$ cat config.mk
export PLATFORM = ihp-sg13g2
export DESIGN_NAME = tick_period_monitor
export DESIGN_NICKNAME = d
export VERILOG_FILES = /design/src/rtl/tick_period_monitor_pkg.sv /design/src/rtl/tick_edge_detect.sv /design/src/rtl/tick_period_monitor.sv
export SDC_FILE = /design/constraint.sdc
export NUM_CORES = 1
export LEC_CHECK = 0
export ABC_AREA = 1
export BUFFER_PORTS_ARGS = -buffer_cell sg13g2_buf_4
export CAP_MARGIN = 25
export CELL_PAD_IN_SITES_DETAIL_PLACEMENT = 0
export CELL_PAD_IN_SITES_GLOBAL_PLACEMENT = 1
export CORE_ASPECT_RATIO = 0.6
export CORE_MARGIN = 20
export CORE_UTILIZATION = 47
export DETAILED_ROUTE_END_ITERATION = 12
export GPL_ROUTABILITY_DRIVEN = 0
export GPL_TIMING_DRIVEN = 0
export PLACE_DENSITY_LB_ADDON = 0.15
export SLEW_MARGIN = 25
export SYNTH_ARGS = -nofsm -noshare
export SYNTH_HDL_FRONTEND = slang
export SYNTH_HIERARCHICAL = 1
export SYNTH_SLANG_ARGS = --single-unit
$ cat constraint.sdc
create_clock -name clk -period 2.06 [get_ports clk]
set_input_delay 0.412 -clock clk [delete_from_list [all_inputs] [get_ports clk]]
set_output_delay 0.412 -clock clk [all_outputs]
set_load 0.02 [all_outputs]
$ cat src/rtl/tick_period_monitor_pkg.sv
// Shared types and constants for the tick period monitor: FSM encoding,
// counter widths, nominal tick-source figures and the tolerance window check.
package tick_period_monitor_pkg;

  // Width of the free-running half-period counter and of the error counter.
  localparam int CNT_W = 33;
  localparam int ERR_W = 16;
  // One extra bit so EXPECTED + TOLERANCE can never wrap in the window check.
  localparam int WIN_W = CNT_W + 1;

  // Nominal tick generator: 1 Hz square wave seen from a 100 MHz clk.
  localparam logic [31:0] TICK_HALF_NOM = 32'd50000000;
  localparam logic [31:0] TICK_TOL_NOM  = 32'd1000;
  localparam int          TICK_LOCK_NOM = 4;

  typedef enum logic [1:0] {
    ST_IDLE    = 2'd0,
    ST_MEASURE = 2'd1,
    ST_LOCKED  = 2'd2,
    ST_TIMEOUT = 2'd3
  } state_t;

  // True when hp lies inside [expected - tol, expected + tol]; the lower
  // bound is clamped at zero instead of wrapping when tol exceeds expected.
  function automatic logic in_window(input logic [CNT_W-1:0] hp,
                                     input logic [31:0]      expected,
                                     input logic [31:0]      tol);
    logic [WIN_W-1:0] val;
    logic [WIN_W-1:0] lo;
    logic [WIN_W-1:0] hi;
    val = {1'b0, hp};
    hi  = WIN_W'(expected) + WIN_W'(tol);
    lo  = (expected > tol) ? WIN_W'(expected - tol) : '0;
    return (val >= lo) && (val <= hi);
  endfunction

endpackage

$ cat src/rtl/tick_edge_detect.sv
// Brings the asynchronous tick into the clk domain through two flops, keeps
// one history flop, and emits a registered one-cycle pulse on either edge.
module tick_edge_detect (
  input  logic clk,
  input  logic rst_n,
  input  logic tick,
  output logic edge_pulse
);

  logic sync_meta;
  logic sync_q;
  logic hist_q;

  // Synchronizer, history flop and registered edge pulse.
  // NOTE: sequential state uses non-blocking assignments so every flop samples
  // the pre-edge value of its source and the chain shifts exactly one stage.
  always_ff @(posedge clk) begin
    if (!rst_n) begin
      sync_meta  <= 1'b0;
      sync_q     <= 1'b0;
      hist_q     <= 1'b0;
      edge_pulse <= 1'b0;
    end else begin
      sync_meta  <= tick;
      sync_q     <= sync_meta;
      hist_q     <= sync_q;
      edge_pulse <= sync_q ^ hist_q;
    end
  end

endmodule

$ cat src/rtl/tick_period_monitor.sv
// Measures the half-period of an external tick in clk cycles, flags each
// measurement against a tolerance window, declares lock after a run of good
// measurements, and reports a timeout when the tick stops toggling.
module tick_period_monitor
  import tick_period_monitor_pkg::*;
#(
  parameter logic [31:0] EXPECTED_HALF = TICK_HALF_NOM,
  parameter logic [31:0] TOLERANCE     = TICK_TOL_NOM,
  parameter int          LOCK_COUNT    = TICK_LOCK_NOM,
  parameter logic [31:0] TIMEOUT_HALF  = 2 * EXPECTED_HALF
) (
  input  logic             clk,
  input  logic             rst_n,
  input  logic             tick,
  output logic             edge_pulse,
  output logic [CNT_W-1:0] half_period,
  output logic             meas_valid,
  output logic             in_spec,
  output logic             locked,
  output logic             timeout,
  output logic [ERR_W-1:0] err_count
);

  localparam logic [CNT_W-1:0] CNT_MAX     = '1;
  localparam logic [CNT_W-1:0] TMO_LIMIT   = CNT_W'(TIMEOUT_HALF);
  localparam logic [31:0]      LOCK_TARGET = 32'(LOCK_COUNT);
  localparam logic [ERR_W-1:0] ERR_MAX     = '1;

  state_t           state_q;
  state_t           state_d;
  logic [31:0]      run_q;
  logic [31:0]      run_d;
  logic [CNT_W-1:0] cnt_q;
  logic             measuring;
  logic             capture;
  logic             meas_ok;
  logic             tmo_hit;

  tick_edge_detect u_edge (
    .clk        (clk),
    .rst_n      (rst_n),
    .tick       (tick),
    .edge_pulse (edge_pulse)
  );

  // An edge only yields a measurement once a previous edge has started the
  // count; the edge out of IDLE or TIMEOUT merely restarts it. An edge on the
  // same cycle as the timeout threshold is treated as a measurement.
  assign measuring = (state_q == ST_MEASURE) || (state_q == ST_LOCKED);
  assign capture   = edge_pulse && measuring;
  assign meas_ok   = in_window(cnt_q, EXPECTED_HALF, TOLERANCE);
  assign tmo_hit   = measuring && !edge_pulse && (cnt_q >= TMO_LIMIT);

  // Free-running cycle counter: reloads to 1 on each edge, saturates at max.
  always_ff @(posedge clk) begin
    if (!rst_n) begin
      cnt_q <= '0;
    end else if (edge_pulse) begin
      cnt_q <= CNT_W'(1);
    end else if (cnt_q != CNT_MAX) begin
      cnt_q <= cnt_q + CNT_W'(1);
    end
  end

  // State register together with the consecutive in-spec run counter.
  always_ff @(posedge clk) begin
    if (!rst_n) begin
      state_q <= ST_IDLE;
      run_q   <= '0;
    end else begin
      state_q <= state_d;
      run_q   <= run_d;
    end
  end

  // Next-state logic and run-counter update.
  // NOTE: every signal assigned here gets a default first, so no path leaves
  // it unassigned and synthesis cannot infer a latch.
  always_comb begin
    state_d = state_q;
    run_d   = run_q;
    unique case (state_q)
      ST_IDLE: begin
        if (edge_pulse) begin
          state_d = ST_MEASURE;
          run_d   = '0;
        end
      end
      ST_MEASURE: begin
        if (capture) begin
          if (!meas_ok) begin
            run_d = '0;
          end else if (run_q + 32'd1 >= LOCK_TARGET) begin
            state_d = ST_LOCKED;
            run_d   = '0;
          end else begin
            run_d = run_q + 32'd1;
          end
        end else if (tmo_hit) begin
          state_d = ST_TIMEOUT;
          run_d   = '0;
        end
      end
      ST_LOCKED: begin
        if (capture && !meas_ok) begin
          state_d = ST_MEASURE;
          run_d   = '0;
        end else if (tmo_hit) begin
          state_d = ST_TIMEOUT;
          run_d   = '0;
        end
      end
      ST_TIMEOUT: begin
        if (edge_pulse) begin
          state_d = ST_MEASURE;
          run_d   = '0;
        end
      end
      default: begin
        state_d = ST_IDLE;
        run_d   = '0;
      end
    endcase
  end

  // Status outputs decoded directly from the current state.
  always_comb begin
    locked  = 1'b0;
    timeout = 1'b0;
    locked  = (state_q == ST_LOCKED);
    timeout = (state_q == ST_TIMEOUT);
  end

  // Measurement capture, validity strobe, window flag and saturating errors.
  always_ff @(posedge clk) begin
    if (!rst_n) begin
      half_period <= '0;
      meas_valid  <= 1'b0;
      in_spec     <= 1'b0;
      err_count   <= '0;
    end else begin
      meas_valid <= capture;
      if (capture) begin
        half_period <= cnt_q;
        in_spec     <= meas_ok;
        if (!meas_ok && (err_count != ERR_MAX)) begin
          err_count <= err_count + ERR_W'(1);
        end
      end else if (tmo_hit) begin
        in_spec <= 1'b0;
      end
    end
  end

endmodule

==> metrics.md, run 1 <==
| Metric | Value |
|---|---|
| Status | `complete, but fails checks` |
| Failing checks | `max-fanout violations` |
| Clock-pin slew on the worst setup and hold paths | `20 ps` |
| Port Buffers | `56` |
| Max Buffers Root-to-Sink | `3` |
| WL Metal4 | `199 um` |
| DIE WIDTH | `240 um` |
| Die height | `160 um` |
| Clock sinks | `122` |
| Vias | `5265` |
| DRC Markers | `0` |
| Reg2reg setup slack | `130 ps` |
| Final worst setup slack | `130 ps` |
| DR iter-0 viols | `169` |
| Synth top area cells | `dfrbpq_1 53%, a21oi_1 5.3%, nor2_1 5.1%` |
| Top_reg_cell synth | `dfrbpq_1` |
| Clock Latency Late Sink | `370 ps` |
| Initial antenna violation count | `0` |
| Synth area leader | `dfrbpq_1` |
| Hold Vio Cnt, Final | `0` |
| Routed wl Metal3 | `11700 um` |
| Fin. max-slew vios | `0` |
| Core box area | `22600 um^2` |
| Fill cell count | `1133` |
| Synth top cells by count | `122 x dfrbpq_1, 82 x inv_1, 79 x nor2_1, 66 x a21oi_1, 65 x nand2_1` |
| Critical path fanouts, max | `8` |
| Num ports | `57` |
| CP arrival | `2170 ps` |
| TritonCTS Buffers | `49` |
| Critical Path Source Type | `flip-flop` |
| Hpwl dp | `17500 um` |
| Total grt overflow | `0` |
| Total track usage | `7.92%` |
| Crit end category | `flip-flop` |
| Max Cap Viol | `0` |
| CTS H-Tree Depth | `5` |
| Nets | `963` |
| Hold-fix buffer count after cts | `0` |
| Setup CP Type | `flip-flop to flip-flop` |
| Drt first pass iters | `4` |
| Total die area | `38200 um^2` |
| Final setup viols | `0` |
| Pin count of the biggest net entering global routing | `17` |
| FMAX | `518 MHz` |
| Setup slack at placement | `105 ps` |
| WL Metal2 | `10500 um` |
| Synth cell types | `34` |
| Synth top area share | `53.2%` |
| Skew final | `5.09 ps` |
| Final worst-path cycle share | `93.7%` |
| CTS tree | `built` |
| Avg Inst Size Synth | `15.9 um^2` |
| Final instance area | `14600 um^2` |
| Synthesized area | `11200 um^2` |
| Fin crit period | `1930 ps` |
| Placed cell count | `907` |
| Vias per inst | `5.46` |
| Destination of the worst hold path | `u_edge/sync_meta` |
| Req. time, crit path | `2300 ps` |
| Vias in the first global route | `5579` |
| Number of synthesis warnings | `4` |
| Peak VDD IR | `0.00668 V` |
| Max-fanout violation count | `1` |
| Antenna Nets Post-Route | `0` |
| Reg2Reg Launch Point | `cnt_q[9]` |
| Antenna cell count | `0` |
| Row count | `30` |
| PwrDens | `452 nW/um^2` |
| Initial cell density of the core | `49.7%` |
| Count leader, synth | `dfrbpq_1` |
| Hold path start | `tick` |
| First-pass GRT wire length | `36100 um` |
| Post-Layout Cell Count | `964` |
| Final WL | `22400 um` |
| Cells after Synth | `708` |
| Reg2Reg Depth | `13` |
| Final setup TNS | `0 ps` |
| Hold Crit Class | `primary input to flip-flop` |
| Seq cells post-synth | `122` |
| P&R area growth vs syn | `30.4%` |
| # Taps | `0` |
| Leak | `0.592 uW` |
| Wire per inst | `23.3 um` |
| Worst-Margin Slew | `287 ps` |
| Top Layer Used | `Metal4` |
| Register area share after synthesis | `53.2%` |
| Worst hold path cell count | `3` |
| Reg2reg end | `run_q[20]` |
| Worst slew margin | `88.5%` |
| CTS root buffer | `buf_8` |
| Post-layout util | `64.8%` |
| Area after DPL | `13100 um^2` |
| Share of cells above drive strength 1 | `18.9%` |
[worst max-delay path by stage]
stage	from	end	cells past startpoint
2_1_floorplan	cnt_q[5]	cnt_q[25]	17
3_3_place_gp	cnt_q[12]	run_q[23]	12
3_5_place_dp	cnt_q[9]	run_q[31]	13
4_1_cts	cnt_q[9]	run_q[31]	13
5_1_grt	cnt_q[9]	run_q[20]	13
6_report	cnt_q[9]	run_q[20]	13
[sequential cells by signal, summed over array words and instances, names as in the netlist]
name,cells
cnt_q,33
err_count,16
half_period,33
in_spec,1
meas_valid,1
run_q,32
state_q,2
u_edge/edge_pulse,1
u_edge/hist_q,1
u_edge/sync_meta,1
u_edge/sync_q,1
[cell usage in the layout (no fill, tap or decap), drive strengths merged]
cell type  instances
nor3              53
o21ai             51
xor2               1
inv               98
a221oi             1
nand3b             1
nand2b             6
nand3             29
dfrbpq           122
xnor2              9
a22oi              1
buf              158
nand2             81
and3              31
a21oi             67
nand4             11
and2               5
nor4              11
tiehi            122
nor2b             18
nor2              88
[through the flow]
step	power, uW	hold WS [ps]
after floorplan	3360	239
after global placement	3390	249
after detailed placement	3400	252
after CTS	6620	176
after global routing	6770	174
final	6610	191
[worst max-delay path: stages (launching register included)]
cell and delay (ps):
dfrbpq_1 200, inv_1 100, nand3_1 160, o21ai_1 190
a21oi_1 100, o21ai_1 170, nand3_1 200, nand2_1 80
nand3_1 110, nand3_1 60, buf_4 120, buf_8 80
buf_2 110, and3_1 130
[repair_timing]
action                     in CTS  in global routing
setup buffers                   0                  2
setup endpoints to repair       0                 27
gates resized for setup         0                  6
[layout make-up]
class	count	area (um^2)	area share [%]
plain buffers	28	319	2.18
clock buffers	49	1500	10.3
clock inverters	6	32.7	0.223
inverters	92	533	3.64
multi-input cells	464	4390	30.0
flip-flops and latches	122	5980	40.8
tie cells	122	885	6.05
repair buffers	81	1000	6.84
[power by group]
part           switching, uW  internal [uW]
clock                    924           2310
combinational           96.6           47.0
sequential              8.74           3230
[per-layer routing]
| layer | up-vias | GRT usage (%) |
|---|---|---|
| Metal1 | 2819 | - |
| Metal2 | 2398 | 16.8 |
| Metal4 | 0 | 0 |
| Metal5 | - | 0 |
| Metal3 | 48 | 15.0 |
[cell families (layout without fill, tap and decap cells)]
kind of cell / after synthesis / count (layout) / synth area share (%)
simple gates: 334 / 334 / 27.9
xor+xnor: 10 / 10 / 1.29
compound gates: 120 / 120 / 9.81
buf+inv: 120 / 256 / 7.60
other cells: 2 / 122 / 0.129
flops: 122 / 122 / 53.2
Note: power is estimated with default switching activity, not from simulation.
==> inputs of run 2 (changes only) <==
ABC_AREA = default   (was 1)
CAP_MARGIN = 10   (was 25)
CORE_UTILIZATION = 48   (was 47)
clock period = 1.9 ns   (was 2.06 ns; I/O delays follow)
==> run 2 against run 1 <==
Compared with the run above: the run still ends with max-fanout violations unresolved; setup slack got worse by 37 ps; count of clock-buffer cells in the layout did not move; synthesized area is 2.0% lower; critical path depth down 3; critical path type unchanged; critical endpoint is now run_q[8]; highest routed layer is now Metal5.
==> metrics.md, run 2 <==
| Metric | Value |
|---|---|
| Status | `complete, but fails checks` |
| Failing checks | `max-fanout violations` |
| P&R area growth vs syn | `31.9%` |
| Total die area | `37000 um^2` |
| WL Metal4 | `307 um` |
| Hold Crit Class | `primary input to flip-flop` |
| Max-fanout violation count | `1` |
| Final WL | `21700 um` |
| Vias per inst | `5.58` |
| Core box area | `22100 um^2` |
| Worst Hold Margin | `164 ps` |
| Count leader, synth | `dfrbpq_1` |
| Total grt overflow | `0` |
| CTS root buffer | `buf_8` |
| Row count | `30` |
| Internal Power | `6080 uW` |
| FMAX | `554 MHz` |
| Clock share of power | `48.3%` |
| Peak VDD IR | `0.0120 V` |
| RSZ-0062 raised after global routing | `false` |
| Req. time, crit path | `2140 ps` |
| DIE WIDTH | `235 um` |
| Reg2Reg Depth | `10` |
| PwrDens | `499 nW/um^2` |
| Cells after Synth | `653` |
| Number of synthesis warnings | `4` |
| Register area share after synthesis | `54.3%` |
| Num ports | `57` |
| Max Buffers Root-to-Sink | `3` |
| Leading cell type in the layout, fill and taps excluded | `tiehi` |
| Sw power | `1160 uW` |
| Final setup viols | `0` |
| CTS H-Tree Depth | `5` |
| Mux cell area share after synthesis | `0.495%` |
| Synth top cells by count | `122 x dfrbpq_1, 81 x nor2_1, 56 x nand2_1, 52 x a21oi_1, 51 x nand3_1` |
| Synth top area share | `54.3%` |
| Vias | `5106` |
| Final worst setup slack | `93.9 ps` |
| Worst slew margin | `79.8%` |
| Synth cell types | `34` |
| Final worst-path cycle share | `95.1%` |
| Placed cell count | `857` |
| Fill cell count | `1076` |
| Crit end category | `flip-flop` |
| Synth area leader | `dfrbpq_1` |
| WL Metal2 | `10900 um` |
| Sequential share of power | `48.6%` |
| Reg2Reg Launch Point | `cnt_q[11]` |
| Hold path start | `tick` |
| Drt first pass iters | `4` |
| Comb pwr share | `3.1%` |
| Port Buffers | `56` |
| Nets | `914` |
| # Taps | `0` |
| Vias in the first global route | `5515` |
| XOR/XNOR Fraction of Synth Area | `5.28%` |
| Antenna Nets Post-Route | `0` |
| Commonest non-fill, non-tap cells in the layout | `122 x tiehi, 121 x dfrbpq_1, 81 x nor2_1` |
| Switching share of power | `16.1%` |
| CP arrival | `2050 ps` |
| Multi-input combinational cell area | `4460 um^2` |
| Hpwl dp | `16500 um` |
| Worst hold path cell count | `2` |
| Post-Layout Cell Count | `915` |
| FF/Latch Area | `5980 um^2` |
| Worst-Margin Slew | `507 ps` |
| Clock-pin slew on the worst setup and hold paths | `20 ps` |
| Clock sinks | `122` |
| Critical path fanouts, max | `8` |
| Leak | `0.570 uW` |
| TritonCTS Buffers | `49` |
| Fin. max-slew vios | `0` |
| Biggest regs | `cnt_q: 33 flops, half_period: 33 flops, run_q: 32 flops` |
| Share of cells above drive strength 1 | `15.8%` |
| Clock Latency Late Sink | `370 ps` |
| DR iter-0 viols | `193` |
| Fin crit period | `1810 ps` |
| Hold Vio Cnt, Final | `0` |
| Seq cells post-synth | `122` |
| Initial cell density of the core | `49.8%` |
| First-pass GRT wire length | `34700 um` |
| Wire per inst | `23.8 um` |
| CTS tree | `built` |
| Setup crit start | `cnt_q[11]` |
| Setup slack at placement | `-112 ps` |
| Compound-cell area share of the yosys netlist | `7.03%` |
| Routed wl Metal3 | `10500 um` |
| Post-layout power | `7240 uW` |
| Skew final | `9.00 ps` |
| Max Cap Viol | `0` |
| Initial antenna violation count | `0` |
| Top_reg_cell synth | `dfrbpq_1` |
| Die height | `157 um` |
| Largest family of logic cells by synthesized area | `simple AND/OR/NAND/NOR gates` |
| Simple-Gate Fraction of Synth Area | `27.4%` |
| Synthesized area | `11000 um^2` |
| Avg Inst Size Synth | `16.8 um^2` |
| Total track usage | `8.09%` |
| Pin count of the biggest net entering global routing | `17` |
| Critical Path Source Type | `flip-flop` |
| DRC Markers | `0` |
| Antenna cell count | `0` |
| Synth top area cells | `dfrbpq_1 54%, nor2_1 5.3%, a21oi_1 4.3%` |
| Setup CP Type | `flip-flop to flip-flop` |
==> run 2: power by group through the flow <==
stage / clock (uW) / sequential, uW / combinational, uW
floorplan: 0 / 3550 / 146
global placement: 0 / 3550 / 195
detailed placement: 0 / 3550 / 216
global route: 3660 / 3520 / 253
CTS: 3530 / 3520 / 219
finish: 3500 / 3520 / 226
==> run 2: metrics by stage <==
step                      utilization, %  instance area, um^2  setup TNS, ps
final                               65.7                14500              0
after global routing                65.7                14500              0
after CTS                           65.4                14500              0
after detailed placement            58.3                12900          -3760
after global placement              57.4                12700              0
after floorplan                        -                11900              0
==> run 2: final timing paths <==
kind | endpoint | slack, ps
worst min register to register | u_edge/sync_q | 260
worst max-delay path | run_q[8] | 90
worst max register to register | run_q[8] | 90
worst min-delay path | u_edge/sync_meta | 160
==> run 2: area by class of cell <==
type                            instances  share of cell area (%)
Sequential cell                       122                    41.2
Multi-Input combinational cell        457                    30.7
Clock buffer                           49                    10.4
Timing Repair Buffer                   91                    7.53
Tie cell                              122                    6.10
Buffer                                 45                    3.00
Inverter                               23                   0.863
Clock inverter                          6                   0.225
==> run 2: metal layers <==
| layer | vias to the layer above | part of all wire, % | GRT usage [%] |
|---|---|---|---|
| Metal1 | 2733 | - | - |
| Metal4 | 2 | 1.4 | 0 |
| Metal5 | - | 0.11 | 0 |
| Metal3 | 69 | 48 | 14.6 |
| Metal2 | 2302 | 50 | 18.1 |
==> run 2: what timing repair did <==
action / 4_1_cts / 5_1_grt
resized for setup: 6 / 10
endpoints found under the setup margin: 55 / 58
pin swaps: 1 / 3
setup buffers: 3 / 4
hold buffers: 0 / 0
==> run 2: worst max-delay path: stages, from the launching register on <==
cell and delay, ps:
dfrbpq_1 160, buf_2 110, nor4_1 160, a22oi_1 150, a221oi_1 390, or2_1 170, a21oi_1 100, nand2_2 120
buf_8 100, buf_2 110, and2_1 110
==> run 2: cell families (layout without fill, tap and decap cells) <==
family                    count (synthesis)  count (layout)
other                                     2             122
DFF                                     122             122
xor gates and xnor gates                 40              40
muxes                                     3               3
buffers and inverters                    72             214
and+or+nand+nor                         335             335
AOI/OAI and AO/OA                        79              79
